$ cat config.mk
export PLATFORM = asap7
export DESIGN_NAME = ladder_sprite_engine_flat
export DESIGN_NICKNAME = d
export VERILOG_FILES = /design/src/rtl/ladder_sprite_engine_pkg.sv /design/src/rtl/ladder_sprite_engine_if.sv /design/src/rtl/ladder_sprite_engine_hit_unit.sv /design/src/rtl/ladder_sprite_engine.sv /design/src/flat_wrapper.sv
export SDC_FILE = /design/constraint.sdc
export NUM_CORES = 1
export LEC_CHECK = 0
export ABC_AREA = 1
export BUFFER_PORTS_ARGS = -buffer_cell BUFx2_ASAP7_75t_R
export CORE_AREA = 1.2 1.2 24.6 24.8
export CORNER = WC
export DETAILED_ROUTE_END_ITERATION = 10
export DIE_AREA = 0 0 25.8 26
export PLACE_DENSITY = 0.74
export SLEW_MARGIN = 30
export SYNTH_ARGS = -nofsm -noshare
export SYNTH_HDL_FRONTEND = slang
export SYNTH_SLANG_ARGS = --single-unit
$ cat constraint.sdc
# times in ps, capacitances in fF
create_clock -name Clk -period 2500 [get_ports Clk]
set_clock_uncertainty 15 [all_clocks]
set_input_delay 125 -clock Clk [delete_from_list [all_inputs] [get_ports Clk]]
set_output_delay 125 -clock Clk [all_outputs]
set_load 1 [all_outputs]
$ cat src/rtl/ladder_sprite_engine_pkg.sv
// rtl/ladder_sprite_engine_pkg.sv - shared widths, config record and default ladder pattern
package ladder_pkg;

  localparam int SPRITE_W    = 14;
  localparam int TILE_H      = 7;
  localparam int NUM_LADDERS = 4;
  localparam int X_W         = 10;
  localparam int Y_W         = 10;
  localparam int LEN_W       = 8;

  // Width of an index/counter that must hold 0..n-1, never narrower than one bit
  function automatic int clog2_min1(input int n);
    return (n > 1) ? $clog2(n) : 1;
  endfunction

  localparam int IDX_W = clog2_min1(NUM_LADDERS);

  // Column 0 is the MSB (leftmost pixel); rails occupy cols 0-1 and 12-13
  localparam logic [SPRITE_W-1:0] LADDER_RAIL = 14'h3003;
  localparam logic [SPRITE_W-1:0] LADDER_RUNG = 14'h3FFF;

  // Row 0 is the ladder's top row; rows 3-4 of each period carry the rung
  localparam logic [0:TILE_H-1][SPRITE_W-1:0] LADDER_TILE = {
    LADDER_RAIL, LADDER_RAIL, LADDER_RAIL,
    LADDER_RUNG, LADDER_RUNG,
    LADDER_RAIL, LADDER_RAIL
  };

  typedef struct packed {
    logic [X_W-1:0]   x;
    logic [Y_W-1:0]   y;
    logic [LEN_W-1:0] len;
    logic             en;
  } ladder_cfg_t;

endpackage

$ cat src/rtl/ladder_sprite_engine_if.sv
// rtl/ladder_sprite_engine_if.sv - config write port, pixel scan input and pixel result output
interface ladder_sprite_engine_if #(
  parameter int IDX_W = 2,
  parameter int X_W   = 10,
  parameter int Y_W   = 10,
  parameter int LEN_W = 8
);
  logic             cfg_we;
  logic [IDX_W-1:0] cfg_idx;
  logic [X_W-1:0]   cfg_x;
  logic [Y_W-1:0]   cfg_y;
  logic [LEN_W-1:0] cfg_len;
  logic             cfg_en;
  logic             frame_start;
  logic             pix_valid;
  logic [X_W-1:0]   DrawX;
  logic [Y_W-1:0]   DrawY;
  logic             px_valid;
  logic             px_on;
  logic [IDX_W-1:0] px_idx;

  modport master (
    output cfg_we, cfg_idx, cfg_x, cfg_y, cfg_len, cfg_en, frame_start,
    output pix_valid, DrawX, DrawY,
    input  px_valid, px_on, px_idx
  );

  modport slave (
    input  cfg_we, cfg_idx, cfg_x, cfg_y, cfg_len, cfg_en, frame_start,
    input  pix_valid, DrawX, DrawY,
    output px_valid, px_on, px_idx
  );
endinterface

$ cat src/rtl/ladder_sprite_engine_hit_unit.sv
// rtl/ladder_sprite_engine_hit_unit.sv - one ladder's bounding-box test and local row/column
module ladder_hit_unit
  import ladder_pkg::*;
#(
  parameter int SPRITE_W = 14,
  parameter int TILE_H   = 7,
  parameter int X_W      = 10,
  parameter int Y_W      = 10,
  parameter int LEN_W    = 8,
  parameter int ROW_W    = clog2_min1(TILE_H),
  parameter int COL_W    = clog2_min1(SPRITE_W)
) (
  input  logic             i_pix_valid,
  input  logic [X_W-1:0]   i_draw_x,
  input  logic [Y_W-1:0]   i_draw_y,
  input  logic [X_W-1:0]   i_x,
  input  logic [Y_W-1:0]   i_y,
  input  logic [LEN_W-1:0] i_len,
  input  logic             i_en,
  output logic             o_inbox,
  output logic [ROW_W-1:0] o_row,
  output logic [COL_W-1:0] o_col
);

  // One extra bit on the far edges so ladders hanging off the screen clip instead of wrapping
  localparam int YS_W = ((Y_W > LEN_W) ? Y_W : LEN_W) + 1;

  logic [X_W:0]    w_x_end;
  logic [YS_W-1:0] w_y_end;
  logic            w_in_x;
  logic            w_in_y;
  logic [Y_W-1:0]  w_dy;

  assign w_x_end = {1'b0, i_x} + (X_W+1)'(SPRITE_W);
  assign w_y_end = YS_W'(i_y) + YS_W'(i_len);
  assign w_in_x  = (i_draw_x >= i_x) && ({1'b0, i_draw_x} < w_x_end);
  assign w_in_y  = (i_draw_y >= i_y) && (YS_W'(i_draw_y) < w_y_end);
  assign o_inbox = i_pix_valid && i_en && (i_len != '0) && w_in_x && w_in_y;

  // Pattern phase is anchored at the ladder's own top row
  assign w_dy  = i_draw_y - i_y;
  assign o_row = ROW_W'(w_dy % Y_W'(TILE_H));
  assign o_col = COL_W'(i_draw_x - i_x);

endmodule

$ cat src/rtl/ladder_sprite_engine.sv
// rtl/ladder_sprite_engine.sv - double-buffered multi-ladder sprite renderer, 2-cycle pixel pipeline
module ladder_sprite_engine
  import ladder_pkg::*;
#(
  parameter int SPRITE_W    = ladder_pkg::SPRITE_W,
  parameter int TILE_H      = ladder_pkg::TILE_H,
  parameter logic [0:TILE_H-1][SPRITE_W-1:0] TILE = ladder_pkg::LADDER_TILE,
  parameter int NUM_LADDERS = ladder_pkg::NUM_LADDERS,
  parameter int X_W         = ladder_pkg::X_W,
  parameter int Y_W         = ladder_pkg::Y_W,
  parameter int LEN_W       = ladder_pkg::LEN_W,
  parameter int IDX_W       = clog2_min1(NUM_LADDERS)
) (
  input logic                    Clk,
  input logic                    Reset_n,
  ladder_sprite_engine_if.slave  bus
);

  localparam int ROW_W = clog2_min1(TILE_H);
  localparam int COL_W = clog2_min1(SPRITE_W);

  typedef struct packed {
    logic [X_W-1:0]   x;
    logic [Y_W-1:0]   y;
    logic [LEN_W-1:0] len;
    logic             en;
  } cfg_t;

  cfg_t r_shadow [NUM_LADDERS];
  cfg_t r_active [NUM_LADDERS];

  logic [NUM_LADDERS-1:0] w_inbox;
  logic [ROW_W-1:0]       w_row [NUM_LADDERS];
  logic [COL_W-1:0]       w_col [NUM_LADDERS];

  logic [NUM_LADDERS-1:0] r_inbox;
  logic [ROW_W-1:0]       r_row [NUM_LADDERS];
  logic [COL_W-1:0]       r_col [NUM_LADDERS];
  logic                   r_pv;

  logic [NUM_LADDERS-1:0] w_bits;
  logic [IDX_W-1:0]       w_hit_idx;

  logic                   r_px_valid;
  logic                   r_px_on;
  logic [IDX_W-1:0]       r_px_idx;

  // Shadow takes writes; a commit copies the pre-write shadow, so a same-cycle write waits a frame
  always_ff @(posedge Clk) begin
    if (!Reset_n) begin
      for (int i = 0; i < NUM_LADDERS; i++) begin
        r_shadow[i] <= '0;
        r_active[i] <= '0;
      end
    end else begin
      if (bus.frame_start) begin
        r_active <= r_shadow;
      end
      if (bus.cfg_we && (int'(bus.cfg_idx) < NUM_LADDERS)) begin
        r_shadow[bus.cfg_idx] <= '{x: bus.cfg_x, y: bus.cfg_y, len: bus.cfg_len, en: bus.cfg_en};
      end
    end
  end

  for (genvar g = 0; g < NUM_LADDERS; g++) begin : g_hit
    ladder_hit_unit #(
      .SPRITE_W (SPRITE_W),
      .TILE_H   (TILE_H),
      .X_W      (X_W),
      .Y_W      (Y_W),
      .LEN_W    (LEN_W),
      .ROW_W    (ROW_W),
      .COL_W    (COL_W)
    ) u_hit (
      .i_pix_valid (bus.pix_valid),
      .i_draw_x    (bus.DrawX),
      .i_draw_y    (bus.DrawY),
      .i_x         (r_active[g].x),
      .i_y         (r_active[g].y),
      .i_len       (r_active[g].len),
      .i_en        (r_active[g].en),
      .o_inbox     (w_inbox[g]),
      .o_row       (w_row[g]),
      .o_col       (w_col[g])
    );
  end

  // Stage 1: capture every ladder's box result and local coordinates
  always_ff @(posedge Clk) begin
    if (!Reset_n) begin
      r_inbox <= '0;
      r_pv    <= 1'b0;
      for (int i = 0; i < NUM_LADDERS; i++) begin
        r_row[i] <= '0;
        r_col[i] <= '0;
      end
    end else begin
      r_inbox <= w_inbox;
      r_pv    <= bus.pix_valid;
      r_row   <= w_row;
      r_col   <= w_col;
    end
  end

  // Stage 2 lookup: pattern bit per ladder, then fixed priority with index 0 winning
  always_comb begin
    w_bits    = '0;
    w_hit_idx = '0;
    for (int i = 0; i < NUM_LADDERS; i++) begin
      if (r_inbox[i]) begin
        w_bits[i] = TILE[r_row[i]][SPRITE_W-1-int'(r_col[i])];
      end
    end
    for (int i = NUM_LADDERS-1; i >= 0; i--) begin
      if (w_bits[i]) begin
        w_hit_idx = IDX_W'(i);
      end
    end
  end

  // Stage 2 output registers
  always_ff @(posedge Clk) begin
    if (!Reset_n) begin
      r_px_valid <= 1'b0;
      r_px_on    <= 1'b0;
      r_px_idx   <= '0;
    end else begin
      r_px_valid <= r_pv;
      r_px_on    <= |w_bits;
      r_px_idx   <= w_hit_idx;
    end
  end

  assign bus.px_valid = r_px_valid;
  assign bus.px_on    = r_px_on;
  assign bus.px_idx   = r_px_idx;

endmodule

$ cat src/flat_wrapper.sv
// flat-port wrapper written by rule: the top's interface ports become plain ports
module ladder_sprite_engine_flat import ladder_pkg::*;
#(
  parameter int SPRITE_W    = ladder_pkg::SPRITE_W,
  parameter int TILE_H      = ladder_pkg::TILE_H,
  parameter logic [0:TILE_H-1][SPRITE_W-1:0] TILE = ladder_pkg::LADDER_TILE,
  parameter int NUM_LADDERS = ladder_pkg::NUM_LADDERS,
  parameter int X_W         = ladder_pkg::X_W,
  parameter int Y_W         = ladder_pkg::Y_W,
  parameter int LEN_W       = ladder_pkg::LEN_W,
  parameter int IDX_W       = clog2_min1(NUM_LADDERS)
)
  (Clk, Reset_n, bus_cfg_we, bus_cfg_idx, bus_cfg_x, bus_cfg_y, bus_cfg_len, bus_cfg_en, bus_frame_start, bus_pix_valid, bus_DrawX, bus_DrawY, bus_px_valid, bus_px_on, bus_px_idx);
  ladder_sprite_engine_if #(.IDX_W(IDX_W), .X_W(X_W), .Y_W(Y_W), .LEN_W(LEN_W)) bus_i ();
  input logic Clk;
  input logic Reset_n;
  input wire logic [$bits(bus_i.cfg_we)-1:0] bus_cfg_we;
  input wire logic [$bits(bus_i.cfg_idx)-1:0] bus_cfg_idx;
  input wire logic [$bits(bus_i.cfg_x)-1:0] bus_cfg_x;
  input wire logic [$bits(bus_i.cfg_y)-1:0] bus_cfg_y;
  input wire logic [$bits(bus_i.cfg_len)-1:0] bus_cfg_len;
  input wire logic [$bits(bus_i.cfg_en)-1:0] bus_cfg_en;
  input wire logic [$bits(bus_i.frame_start)-1:0] bus_frame_start;
  input wire logic [$bits(bus_i.pix_valid)-1:0] bus_pix_valid;
  input wire logic [$bits(bus_i.DrawX)-1:0] bus_DrawX;
  input wire logic [$bits(bus_i.DrawY)-1:0] bus_DrawY;
  output wire logic [$bits(bus_i.px_valid)-1:0] bus_px_valid;
  output wire logic [$bits(bus_i.px_on)-1:0] bus_px_on;
  output wire logic [$bits(bus_i.px_idx)-1:0] bus_px_idx;
  assign bus_i.cfg_we = bus_cfg_we;
  assign bus_i.cfg_idx = bus_cfg_idx;
  assign bus_i.cfg_x = bus_cfg_x;
  assign bus_i.cfg_y = bus_cfg_y;
  assign bus_i.cfg_len = bus_cfg_len;
  assign bus_i.cfg_en = bus_cfg_en;
  assign bus_i.frame_start = bus_frame_start;
  assign bus_i.pix_valid = bus_pix_valid;
  assign bus_i.DrawX = bus_DrawX;
  assign bus_i.DrawY = bus_DrawY;
  assign bus_px_valid = bus_i.px_valid;
  assign bus_px_on = bus_i.px_on;
  assign bus_px_idx = bus_i.px_idx;
  ladder_sprite_engine #(.SPRITE_W(SPRITE_W), .TILE_H(TILE_H), .TILE(TILE), .NUM_LADDERS(NUM_LADDERS), .X_W(X_W), .Y_W(Y_W), .LEN_W(LEN_W), .IDX_W(IDX_W)) u_core (.Clk(Clk), .Reset_n(Reset_n), .bus(bus_i));
endmodule
==> impl_metrics.py, run 1 <==
metrics = {
    "drt": {
        "drt-vias-per-instance": 7.35,
        "route.final.wire_length_um": 5390,
        "ant_nets": 0,
        "wl_per_cell_um": 2.09,
        "drt-m2-wl_um": 2220,
        "m4_length_um": 475,
        "drt_first_pass_iters": 4,
        "highest_metal_layer_with_signal_wires": "M6",
        "wl_m3_um": 2600,
        "num_vias": 19000,
        "drt_first_iter_violations": 455,
        "drc_errors": 0,
    },
    "layout": {
        "num_antenna_cells": 0,
        "multi_input_comb_area_um2": 174,
        "finalNetCount": 2492,
        "syn2layout_area_growth_pct": -1.59,
        "number_of_filler_instances_in_the_final_layout": 2735,
        "drive_above_1_share_pct": 28.3,
        "layout.area.seq_um2": 77.3,
        "final-instance-count-excl-fill": 2584,
    },
    "grt": {
        "vias_in_the_first_global_route": 17300,
        "grt_pass1_wl_um": 8540,
        "grt_max_degree": 141,
        "globalRouteTotalUtil_pct": 9.56,
        "globalRoute.totalOverflow": 0,
    },
    "sta": {
        "tightestPinTransition_ps": 212,
        "finalWorstPathRequiredPeriod_ps": 1161,
        "timing.slew.headroom_pct": 33.7,
        "final_max_slew_viol_count": 0,
        "layout_worst_path_cycle_share_pct": 46.4,
        "setup_viol_count_final": 0,
        "finalHoldViolCount": 0,
        "fin_setup_tns_ps": 0,
        "maxClockFrequency_ghz": 0.861,
        "grt_setup_unrepaired": "no",
        "hold-worst-slack_ps": 32.3,
    },
    "critical_path": {
        "critPathLaunchType": "flop",
        "worstSetupEndpointType": "flop",
        "critPathKind": "reg -> reg",
        "crit_fanout": 6,
        "critPathRequiredTime_ps": 2592,
        "critical_path_arrival_ps": 1253,
    },
    "pwr": {
        "share_comb_of_total_power_pct": 48.6,
        "vdd_ir_drop_max_mv": 0.491,
        "sequentialPowerShare_pct": 30.7,
        "power_switching_uw": 150,
        "power.density_nw_per_um2": 1290,
        "internal_power_uw": 226,
        "total_leakage_power_uw": 3.15,
        "power.share.clock_pct": 20.7,
        "swShare_pct": 39.5,
    },
    "placed_design": {
        "place_hpwl_um": 4240,
        "port-buffer-count": 59,
        "placed_cells": 2549,
        "gp_congestion": 0.587,
    },
    "clock_tree": {
        "htree_levels": 1,
        "clk_transition_reported_paths_ps": 23,
        "cts_tree": "done",
        "clockRootBuffer": "BUFx8_ASAP7_75t_R",
        "cts_inserted_buffers": 17,
        "cts_repair_resize_count": 0,
        "cts.sink_count": 265,
        "post_cts_hold_buffer_count": 0,
        "cts_post_setup_buffers_inserted": 0,
        "worstSkewPairLatency_ps": 123,
        "number_of_buffers_on_the_longest_clock_path": 3,
    },
    "floorplanning": {
        "fp-row-count": 86,
        "starting_density_pct": 55.1,
        "design.core.area_um2": 542,
        "die_height_um": 26,
        "chipWidth_um": 25.8,
        "die_area_um2": 671,
        "top_level_ports": 60,
    },
    "worst_hold_path": {
        "min-delay-path-class": "in -> reg",
    },
    "yosys": {
        "ys_top_cells_by_area": "DFFHQNx1_ASAP7_75t_R, NAND2x1_ASAP7_75t_R, OA211x2_ASAP7_75t_R, BUFx2_ASAP7_75t_R, INVx1_ASAP7_75t_R",
        "synth-async-reset-ratio_pct": 0,
        "syn_nets": 2728,
        "post_synth_num_cell_types": 47,
        "portion_of_synthesized_cell_area_occupied_by_the_leading_cell_type_pct": 25.9,
        "ys_dominant_reg_cell": "DFFHQNx1_ASAP7_75t_R",
        "yosys_warnings": 1,
        "yosysSeqAreaShare_pct": 25.9,
        "mapped_cell_area_um2": 299,
        "ys_seq_elements": 265,
        "synthesis.instances": 2638,
        "syn-mean-instance-area_um2": 0.113,
        "netlist.top_cell.by_area": "DFFHQNx1_ASAP7_75t_R",
    },
    "status": {
        "status": "complete, no violations",
    },
    "run": {
        "cap_violations": 0,
    },
}
==> critical path, stage by stage, from the launching register on <==
cell and delay [ps]:
DFFHQNx1_ASAP7_75t_R 132, INVx1_ASAP7_75t_R 60, OAI21x1_ASAP7_75t_R 34, OAI21x1_ASAP7_75t_R 27
FAx1_ASAP7_75t_R 73, INVx1_ASAP7_75t_R 28, OA21x2_ASAP7_75t_R 42, XOR2x2_ASAP7_75t_R 64
INVx1_ASAP7_75t_R 29, AOI21x1_ASAP7_75t_R 37, AOI211x1_ASAP7_75t_R 64, AOI21x1_ASAP7_75t_R 41
NAND2x1_ASAP7_75t_R 22, AOI21x1_ASAP7_75t_R 48, NAND2x2_ASAP7_75t_R 31, INVx2_ASAP7_75t_R 16
NOR2x1_ASAP7_75t_R 18, OAI21x1_ASAP7_75t_R 55, NAND2x2_ASAP7_75t_R 38, NOR2x1_ASAP7_75t_R 26
OAI21x1_ASAP7_75t_R 26, NAND2x2_ASAP7_75t_R 24, INVx2_ASAP7_75t_R 17, NAND2x1_ASAP7_75t_R 20
OAI21x1_ASAP7_75t_R 44, NOR2x1_ASAP7_75t_R 44, AO21x1_ASAP7_75t_R 37, AND2x2_ASAP7_75t_R 28
==> cell usage in the layout (no fill, tap or decap), types with 18 or more instances in the layout <==
cell / n
NOR2x1_ASAP7_75t_R: 149
FAx1_ASAP7_75t_R: 34
MAJx2_ASAP7_75t_R: 19
AND3x1_ASAP7_75t_R: 22
XNOR2x2_ASAP7_75t_R: 26
AOI21x1_ASAP7_75t_R: 106
OAI21x1_ASAP7_75t_R: 118
BUFx2_ASAP7_75t_R: 64
AND2x2_ASAP7_75t_R: 72
XOR2x2_ASAP7_75t_R: 97
BUFx16f_ASAP7_75t_R: 18
OA211x2_ASAP7_75t_R: 251
INVx1_ASAP7_75t_R: 452
DFFHQNx1_ASAP7_75t_R: 265
NAND3x1_ASAP7_75t_R: 21
OA21x2_ASAP7_75t_R: 38
NAND2x1_ASAP7_75t_R: 385
AO21x1_ASAP7_75t_R: 72
NAND2x2_ASAP7_75t_R: 21
==> layout make-up <==
class                      instances  share of cell area (%)
clock buffer                      25                    2.17
clock inverter                     4                   0.352
inverter                         474                    7.21
multi-input combinational       1563                    59.4
sequential                       265                    26.3
tap                              172                    1.71
timing repair buffer              81                    2.88
==> layer usage <==
metal / track usage (%) / up-vias
M7: 0 / -
M6: 0 / 0
M5: 1.27 / 2
M4: 1.82 / 77
M3: 19.2 / 860
M2: 24.0 / 10400
M1: - / 7663
==> synth_stat cells, types with 11 or more instances <==
master,number
INVx1_ASAP7_75t_R,452
MAJx2_ASAP7_75t_R,19
AND2x2_ASAP7_75t_R,72
DFFHQNx1_ASAP7_75t_R,265
BUFx2_ASAP7_75t_R,321
AO22x1_ASAP7_75t_R,15
NAND3x1_ASAP7_75t_R,21
OR3x1_ASAP7_75t_R,17
INVx2_ASAP7_75t_R,17
OAI21x1_ASAP7_75t_R,118
NAND2x1_ASAP7_75t_R,385
AOI22x1_ASAP7_75t_R,11
AND3x1_ASAP7_75t_R,22
OA21x2_ASAP7_75t_R,38
AO21x1_ASAP7_75t_R,72
AOI211x1_ASAP7_75t_R,11
OA211x2_ASAP7_75t_R,251
NOR2x1_ASAP7_75t_R,149
XOR2x2_ASAP7_75t_R,97
NOR2x2_ASAP7_75t_R,13
AOI21x1_ASAP7_75t_R,106
FAx1_ASAP7_75t_R,34
NAND2x2_ASAP7_75t_R,21
XNOR2x2_ASAP7_75t_R,26
==> sequential cells by signal (all words and copies together) (netlist names) <==
name and cells:
u_core.bus.px_on 1, u_core.r_inbox 4, u_core.r_shadow 116, u_core.r_active 116, u_core.r_pv 1, u_core.r_row 12
u_core.r_col 12, u_core.bus.px_valid 1, u_core.bus.px_idx 2
==> cell families after synthesis <==
| kind of cell | after synthesis | share of synthesized area, % |
|---|---|---|
| adder cells (fa/ha/maj) | 53 | 3.16 |
| buffers and inverters | 810 | 15.7 |
| AO/OA/AOI/OAI | 648 | 25.1 |
| flip-flops | 265 | 25.9 |
| AND/OR/NAND/NOR | 734 | 23.3 |
| XOR/XNOR | 128 | 6.90 |
==> path summary, 6_finish.rpt <==
kind | end | slack [ps] | cells past startpoint | startpoint
max | u_core.r_row[8]$_SDFF_PN0_ | 1339 | 27 | u_core.r_active[68]$_SDFFE_PN0P_
min | u_core.r_pv$_SDFF_PN0_ | 32 | 2 | bus_pix_valid
max reg2reg | u_core.r_row[8]$_SDFF_PN0_ | 1339 | 27 | u_core.r_active[68]$_SDFFE_PN0P_
min reg2reg | u_core.bus.px_valid$_SDFF_PN0_ | 52 | 1 | u_core.r_pv$_SDFF_PN0_
==> power groups by stage <==
| stage | Clock (uW) | Sequential [uW] | Combinational [uW] |
|---|---|---|---|
| after floorplan | 0 | 118 | 174 |
| after global placement | 0 | 120 | 180 |
| after detailed placement | 0 | 120 | 184 |
| after CTS | 79.3 | 117 | 184 |
| after global routing | 82.3 | 117 | 194 |
| final | 78.7 | 117 | 184 |
==> metrics by stage <==
step                      instance area, um2  util, %  total power [uW]  worst slack (ps)
final                                    294     54.2               380              1339
after global routing                     294     54.2               394              1279
after CTS                                292     53.8               380              1348
after detailed placement                 284     52.5               304              1285
after global placement                   283     52.3               299              1311
after floorplan                          299        -               292              1409
Note: power is estimated with default switching activity, not from simulation.
==> run 2, diff against run 1 <==
==> constraint.sdc (replaced) <==
# times in ps, capacitances in fF
create_clock -name Clk -period 1140 [get_ports Clk]
set_clock_uncertainty 15 [all_clocks]
set_input_delay 57 -clock Clk [delete_from_list [all_inputs] [get_ports Clk]]
set_output_delay 57 -clock Clk [all_outputs]
set_load 1 [all_outputs]
==> run 2 against run 1 <==
Compared with the run above:
- global-route usage is 0.21 points higher
- register-to-register slack worse by 1300 ps
- highest routed layer is now M5
- largest cell class unchanged
- hold slack lost 23 ps
- critical path type unchanged
- critical endpoint is now u_core.r_row[0]$_SDFF_PN0_
- power up 120%
==> impl_metrics.py, run 2 (synthesis gave the netlist of run 1 again) <==
metrics = {
    "status": {
        "status": "complete, no violations",
    },
    "critical_path": {
        "cp_common_cell": "NAND2x1_ASAP7_75t_R",
        "regToRegSetupSlack_ps": 48,
        "critPathKind": "reg -> reg",
        "cp_top_family": "simple AND/OR/NAND/NOR gates",
        "critical_path_arrival_ps": 1179,
        "crit_fanout": 6,
        "critPathLaunchType": "flop",
        "cp.buffers_inverters": 4,
        "critPathRequiredTime_ps": 1227,
        "worst_path_max_delay_cell": "DFFHQNx2_ASAP7_75t_R",
        "critical_path.max_stage_delay_ps": 122,
        "worstSetupEndpointType": "flop",
    },
    "sta": {
        "final_max_slew_viol_count": 0,
        "hold-worst-slack_ps": 9.16,
        "layout_worst_path_cycle_share_pct": 95.8,
        "maxClockFrequency_ghz": 0.916,
        "setup_viol_count_final": 0,
        "timing.slew.headroom_pct": 22.1,
        "tightestPinTransition_ps": 249,
        "finalHoldViolCount": 0,
        "finalWorstPathRequiredPeriod_ps": 1092,
        "fin_setup_tns_ps": 0,
    },
    "floorplanning": {
        "die_area_um2": 671,
        "chipWidth_um": 25.8,
        "design.core.area_um2": 542,
        "starting_density_pct": 55.1,
        "fp-row-count": 86,
        "top_level_ports": 60,
        "die_height_um": 26,
    },
    "clock_tree": {
        "clockRootBuffer": "BUFx8_ASAP7_75t_R",
        "cts_tree": "done",
        "cts.sink_count": 265,
        "clk_transition_reported_paths_ps": 25,
        "cts_inserted_buffers": 17,
        "htree_levels": 1,
        "number_of_buffers_on_the_longest_clock_path": 3,
        "worstSkewPairLatency_ps": 127,
    },
    "pwr": {
        "power.density_nw_per_um2": 2820,
        "vdd_ir_drop_max_mv": 1.11,
        "total_leakage_power_uw": 3.16,
    },
    "drt": {
        "num_vias": 19500,
        "ant_nets": 0,
        "route.final.wire_length_um": 5540,
        "wl_per_cell_um": 2.13,
        "drt-vias-per-instance": 7.48,
        "drc_errors": 0,
        "drt_first_pass_iters": 5,
        "drt_first_iter_violations": 508,
    },
    "placed_design": {
        "dpl_cell_area_um2": 285,
        "gp_congestion": 0.588,
        "placed_cells": 2562,
        "place_hpwl_um": 4350,
        "port-buffer-count": 59,
    },
    "layout": {
        "final-instance-count-excl-fill": 2606,
        "layout.cells.most_common": "INVx1_ASAP7_75t_R",
        "finish.instance_area_um2": 295,
        "syn2layout_area_growth_pct": -1.34,
        "drive_above_1_share_pct": 29.0,
        "most-common-layout-cells": "INVx1_ASAP7_75t_R, NAND2x1_ASAP7_75t_R, DFFHQNx1_ASAP7_75t_R",
        "num_antenna_cells": 0,
        "top_regs": "u_core.r_active (116), u_core.r_shadow (116)",
        "finalNetCount": 2513,
    },
    "grt": {
        "globalRoute.totalOverflow": 0,
        "grt_pass1_wl_um": 8680,
        "vias_in_the_first_global_route": 17500,
        "globalRouteTotalUtil_pct": 9.77,
        "grt_max_degree": 143,
    },
    "worst_hold_path": {
        "min-delay-path-class": "in -> reg",
    },
    "run": {
        "cap_violations": 0,
    },
}
-- run 2: cell count changes in the layout (fill, tap and decap cells not counted), moves of 2 or more --
cell,delta
BUFx2_ASAP7_75t_R,+19
BUFx10_ASAP7_75t_R,+4
BUFx24_ASAP7_75t_R,-4
BUFx4f_ASAP7_75t_R,+3
BUFx3_ASAP7_75t_R,-2
CKINVDCx8_ASAP7_75t_R,-2
-- run 2: power by group --
part	switching (uW)	internal (uW)
combinational	238	164
clock	81.0	92.6
sequential	13.7	240
total	332	496
-- run 2: final cells by class --
cell class / instances / area, um2
fill: 2790 / 247
inverter: 474 / 21.2
tap: 172 / 5.02
multi-input combinational: 1563 / 174
clock inverter: 6 / 1.34
timing repair buffer: 102 / 9.04
clock buffer: 24 / 6.23
sequential: 265 / 77.3
-- run 2: final timing paths --
path                               endpoint  depth (start not counted)                        startpoint
max              u_core.r_row[0]$_SDFF_PN0_                         27  u_core.r_active[11]$_SDFFE_PN0P_
min            u_core.r_inbox[2]$_SDFF_PN0_                          4                      bus_DrawY[9]
max reg2reg      u_core.r_row[0]$_SDFF_PN0_                         27  u_core.r_active[11]$_SDFFE_PN0P_
min reg2reg  u_core.bus.px_valid$_SDFF_PN0_                          1            u_core.r_pv$_SDFF_PN0_
-- run 2: layer usage --
| metal | up-vias | GRT usage [%] | wire length [um] |
|---|---|---|---|
| M7 | - | 0 | 0 |
| M6 | 0 | 0 | 0 |
| M4 | 85 | 1.54 | 526 |
| M2 | 10700 | 24.7 | 2260 |
| M3 | 989 | 19.7 | 2670 |
| M1 | 7705 | - | - |
| M5 | 0 | 1.26 | 86 |
-- run 2: repair_timing --
item	in CTS	in global routing
hold endpoints to repair	5	0
setup endpoints to repair	0	3
resized for setup	0	1
setup buffers	0	2
hold buffers	6	0
-- run 2: through the flow --
step / util (%) / power [uW] / worst slack [ps]
6_report: 54.4 / 832 / 48.0
4_1_cts: 54.1 / 833 / 37.6
3_3_place_gp: 52.5 / 654 / 44.6
2_1_floorplan: - / 637 / 62.9
5_1_grt: 54.4 / 862 / -3.03
3_5_place_dp: 52.6 / 663 / 10.8
-- run 2: tightest hold or removal path, stage by stage --
cell and delay (ps):
BUFx2_ASAP7_75t_R 36, NAND2x1_ASAP7_75t_R 25, AOI21x1_ASAP7_75t_R 18, NOR3x1_ASAP7_75t_R 28
==> run 3, diff against run 2 <==
--- a/config.mk
+++ b/config.mk
@@ -5,13 +5,13 @@
 export SDC_FILE = /design/constraint.sdc
 export NUM_CORES = 1
 export LEC_CHECK = 0
-export ABC_AREA = 1
 export BUFFER_PORTS_ARGS = -buffer_cell BUFx2_ASAP7_75t_R
-export CORE_AREA = 1.2 1.2 24.6 24.8
+export CAP_MARGIN = 0
+export CORE_AREA = 1.2 1.2 24.5 24.7
 export CORNER = WC
 export DETAILED_ROUTE_END_ITERATION = 10
-export DIE_AREA = 0 0 25.8 26
-export PLACE_DENSITY = 0.74
+export DIE_AREA = 0 0 25.7 25.9
+export PLACE_DENSITY = 0.73
 export SLEW_MARGIN = 30
 export SYNTH_ARGS = -nofsm -noshare
 export SYNTH_HDL_FRONTEND = slang
==> run 3 against run 2 <==
Compared with the run above:
- critical path depth shrank 8
- clock power is essentially flat
- setup slack gained 6.6 ps
- die area shrank 0.77%
- power shrank 7.5%
- count of clock-buffer cells in the layout grew 1
- synthesized area shrank 1.3%
- global-route usage grew 0.057 points
- synthesized cell count shrank 9.5%
- first-iteration DRC count grew 8.7%
- wire length grew 1.7%
- hold slack lost 5.5 ps
==> impl_metrics.py, run 3 <==
metrics = {
    "critical_path": {
        "worst_path_max_delay_cell": "DFFHQNx1_ASAP7_75t_R",
        "reg2reg_to": "u_core.r_row[6]$_SDFF_PN0_",
        "regToRegSetupSlack_ps": 55,
        "critPathLaunch": "u_core.r_active[69]$_SDFFE_PN0P_",
        "timing.rr.start": "u_core.r_active[69]$_SDFFE_PN0P_",
        "worstSetupEndpointType": "flop",
        "crit_chain": "INVx1 -> AOI22x1 -> NOR2x1 -> FAx1 -> MAJx2 -> MAJx2 -> XOR2x2 -> AND2x2 -> OR4x1 -> AO32x1 -> AO221x1 -> AO32x1 -> AOI21x1 -> BUFx2 -> AO21x1 -> AO221x1 -> AO211x2 -> AO211x2 -> AND4x1",
        "critPathKind": "reg -> reg",
        "critPathLaunchType": "flop",
        "worst_r2r_path_depth": 19,
        "critPathRequiredTime_ps": 1231,
        "crit_fanout": 8,
        "critical_path.max_stage_delay_ps": 110,
        "critical_path_arrival_ps": 1176,
        "setup.worst_path.end": "u_core.r_row[6]$_SDFF_PN0_",
    },
    "drt": {
        "drc_errors": 0,
        "route.final.wire_length_um": 5630,
        "drt_first_iter_violations": 552,
        "num_vias": 19900,
        "wl_per_cell_um": 2.38,
        "drt_first_pass_iters": 4,
        "ant_nets": 0,
        "drt-vias-per-instance": 8.40,
    },
    "floorplanning": {
        "starting_density_pct": 54.7,
        "top_level_ports": 60,
        "chipWidth_um": 25.7,
        "die_area_um2": 666,
        "die_height_um": 25.9,
        "design.core.area_um2": 539,
        "fp-row-count": 86,
    },
    "yosys": {
        "synthesis.instances": 2387,
        "synthesized_area_fraction_occupied_by_ao_oa_aoi_and_oai_cells_pct": 26.8,
        "portion_of_synthesized_cell_area_occupied_by_the_leading_cell_type_pct": 26.2,
        "synthAdderAreaFrac_pct": 7.39,
        "ys_dominant_reg_cell": "DFFHQNx1_ASAP7_75t_R",
        "dominant_combinational_cell_family_by_area_after_synthesis": "compound AO/OA/AOI/OAI gates",
        "synth-async-reset-ratio_pct": 0,
        "yosysSeqAreaShare_pct": 26.2,
        "mapped_cell_area_um2": 295,
        "synth.top_cells.by_count": "BUFx2_ASAP7_75t_R, NAND2x1_ASAP7_75t_R, OA211x2_ASAP7_75t_R",
        "synth_most_common_cell": "BUFx2_ASAP7_75t_R",
        "syn-mean-instance-area_um2": 0.123,
        "post_synth_num_cell_types": 48,
        "synth_xor_area_share_pct": 7.84,
        "synth_simple_gate_area_share_pct": 19.5,
        "yosys_warnings": 1,
        "ys_seq_elements": 265,
        "netlist.top_cell.by_area": "DFFHQNx1_ASAP7_75t_R",
        "syn_nets": 2477,
        "ys_top_cells_by_area": "DFFHQNx1_ASAP7_75t_R, OA211x2_ASAP7_75t_R, BUFx2_ASAP7_75t_R, NAND2x1_ASAP7_75t_R, XNOR2x2_ASAP7_75t_R",
    },
    "placed_design": {
        "dpl_cell_area_um2": 280,
        "port-buffer-count": 59,
        "place_hpwl_um": 4140,
        "gp_congestion": 0.590,
    },
    "grt": {
        "globalRouteTotalUtil_pct": 9.82,
        "vias_in_the_first_global_route": 17400,
        "grt_max_degree": 112,
        "grt_pass1_wl_um": 8820,
        "globalRoute.totalOverflow": 0,
    },
    "layout": {
        "layout.cells.most_common": "NAND2x1_ASAP7_75t_R",
        "finish.instance_area_um2": 293,
        "top_regs": "u_core.r_active (116), u_core.r_shadow (116)",
        "finalNetCount": 2275,
        "num_antenna_cells": 0,
        "syn2layout_area_growth_pct": -0.722,
        "most-common-layout-cells": "NAND2x1_ASAP7_75t_R, OA211x2_ASAP7_75t_R, DFFHQNx1_ASAP7_75t_R",
        "drive_above_1_share_pct": 42.6,
    },
    "run": {
        "cap_violations": 0,
    },
    "clock_tree": {
        "number_of_buffers_on_the_longest_clock_path": 3,
        "clk_transition_reported_paths_ps": 24,
        "cts_repair_resize_count": 0,
        "cts_tree": "done",
        "cts_inserted_buffers": 17,
        "htree_levels": 1,
        "cts.sink_count": 265,
        "clockRootBuffer": "BUFx8_ASAP7_75t_R",
        "worstSkewPairLatency_ps": 125,
    },
    "pwr": {
        "internal_power_uw": 502,
        "sequentialPowerShare_pct": 33.5,
        "vdd_ir_drop_max_mv": 1.29,
        "swShare_pct": 34.3,
        "total_leakage_power_uw": 3.25,
        "power.total_uw": 769,
        "power_switching_uw": 263,
        "share_comb_of_total_power_pct": 44.1,
        "power.share.clock_pct": 22.5,
        "power.density_nw_per_um2": 2630,
    },
    "worst_hold_path": {
        "min-delay-path-class": "in -> reg",
        "min_delay_path_depth": 3,
    },
    "status": {
        "status": "complete, no violations",
    },
    "sta": {
        "grt_setup_unrepaired": "no",
        "finalHoldViolCount": 0,
        "maxClockFrequency_ghz": 0.921,
        "layout_worst_path_cycle_share_pct": 95.2,
        "fin_setup_tns_ps": 0,
        "final_max_slew_viol_count": 0,
        "timing.slew.headroom_pct": 32.3,
        "setup_viol_count_final": 0,
        "finalWorstPathRequiredPeriod_ps": 1085,
        "tightestPinTransition_ps": 217,
    },
}
-- run 3: worst min-delay path by stage --
stage                                start                                to
floorplan           u_core.r_pv$_SDFF_PN0_    u_core.bus.px_valid$_SDFF_PN0_
finish                        bus_cfg_y[9]  u_core.r_shadow[18]$_SDFFE_PN0P_
global route                  bus_cfg_y[2]  u_core.r_shadow[69]$_SDFFE_PN0P_
global placement    u_core.r_pv$_SDFF_PN0_    u_core.bus.px_valid$_SDFF_PN0_
detailed placement  u_core.r_pv$_SDFF_PN0_    u_core.bus.px_valid$_SDFF_PN0_
CTS                         bus_cfg_len[7]  u_core.r_shadow[66]$_SDFFE_PN0P_
-- run 3: layout make-up --
cell class	count	area, um2
Sequential cell	265	77.3
Fill cell	2631	247
Inverter	186	8.15
Tap cell	172	5.02
Multi-Input combinational cell	1562	181
Timing Repair Buffer	153	13.2
Clock buffer	25	6.31
Clock inverter	4	1.24
-- run 3: kinds of logic (layout without fill, tap and decap cells) --
logic type | Yosys count | in the layout
AOI/OAI and AO/OA | 642 | 642
buffers and inverters | 560 | 368
xor gates and xnor gates | 144 | 144
adders and majority gates | 147 | 147
and+or+nand+nor | 629 | 629
DFF | 265 | 265
-- run 3: power groups by stage --
| stage | Clock, uW | Combinational [uW] | Sequential [uW] |
|---|---|---|---|
| detailed placement | 0 | 331 | 264 |
| global route | 180 | 355 | 259 |
| global placement | 0 | 325 | 264 |
| floorplan | 0 | 320 | 260 |
| CTS | 174 | 334 | 257 |
| finish | 173 | 339 | 257 |
-- run 3: repair_timing --
| action | in CTS | in global routing |
|---|---|---|
| setup endpoints to repair | 0 | 3 |
| hold endpoints to repair | 124 | 9 |
| hold buffers | 45 | 4 |
| setup buffers | 0 | 3 |
-- run 3: per-layer routing --
layer  global-route usage (%)  vias up  routed length, um
M6                          0        0                  0
M7                          0        -                  0
M4                       1.81       80                531
M3                       19.4     1059               2710
M1                          -     7644                  -
M5                       1.30        0                 95
M2                       25.1    11100               2300
-- run 3: critical path, delay by kind of cell, from the launching register on --
| family | cells | cell delay, ps |
|---|---|---|
| XOR/XNOR | 1 | 49 |
| AO/OA/AOI/OAI | 9 | 447 |
| flip-flops | 1 | 110 |
| AND/OR/NAND/NOR | 4 | 188 |
| buffers and inverters | 2 | 95 |
| adder cells (fa/ha/maj) | 3 | 160 |
-- run 3: per-stage QoR --
stage          util [%]  setup slack [ps]  hold WS (ps)  instances
6_report           54.3              54.6          3.71       2367
5_1_grt            54.3              8.33         0.466       2367
4_1_cts            53.9              39.4         0.704       2353
3_5_place_dp       51.9              36.2          63.1       2279
3_3_place_gp       51.6              55.2          63.1       2268
2_1_floorplan         -              51.0          56.7       2387
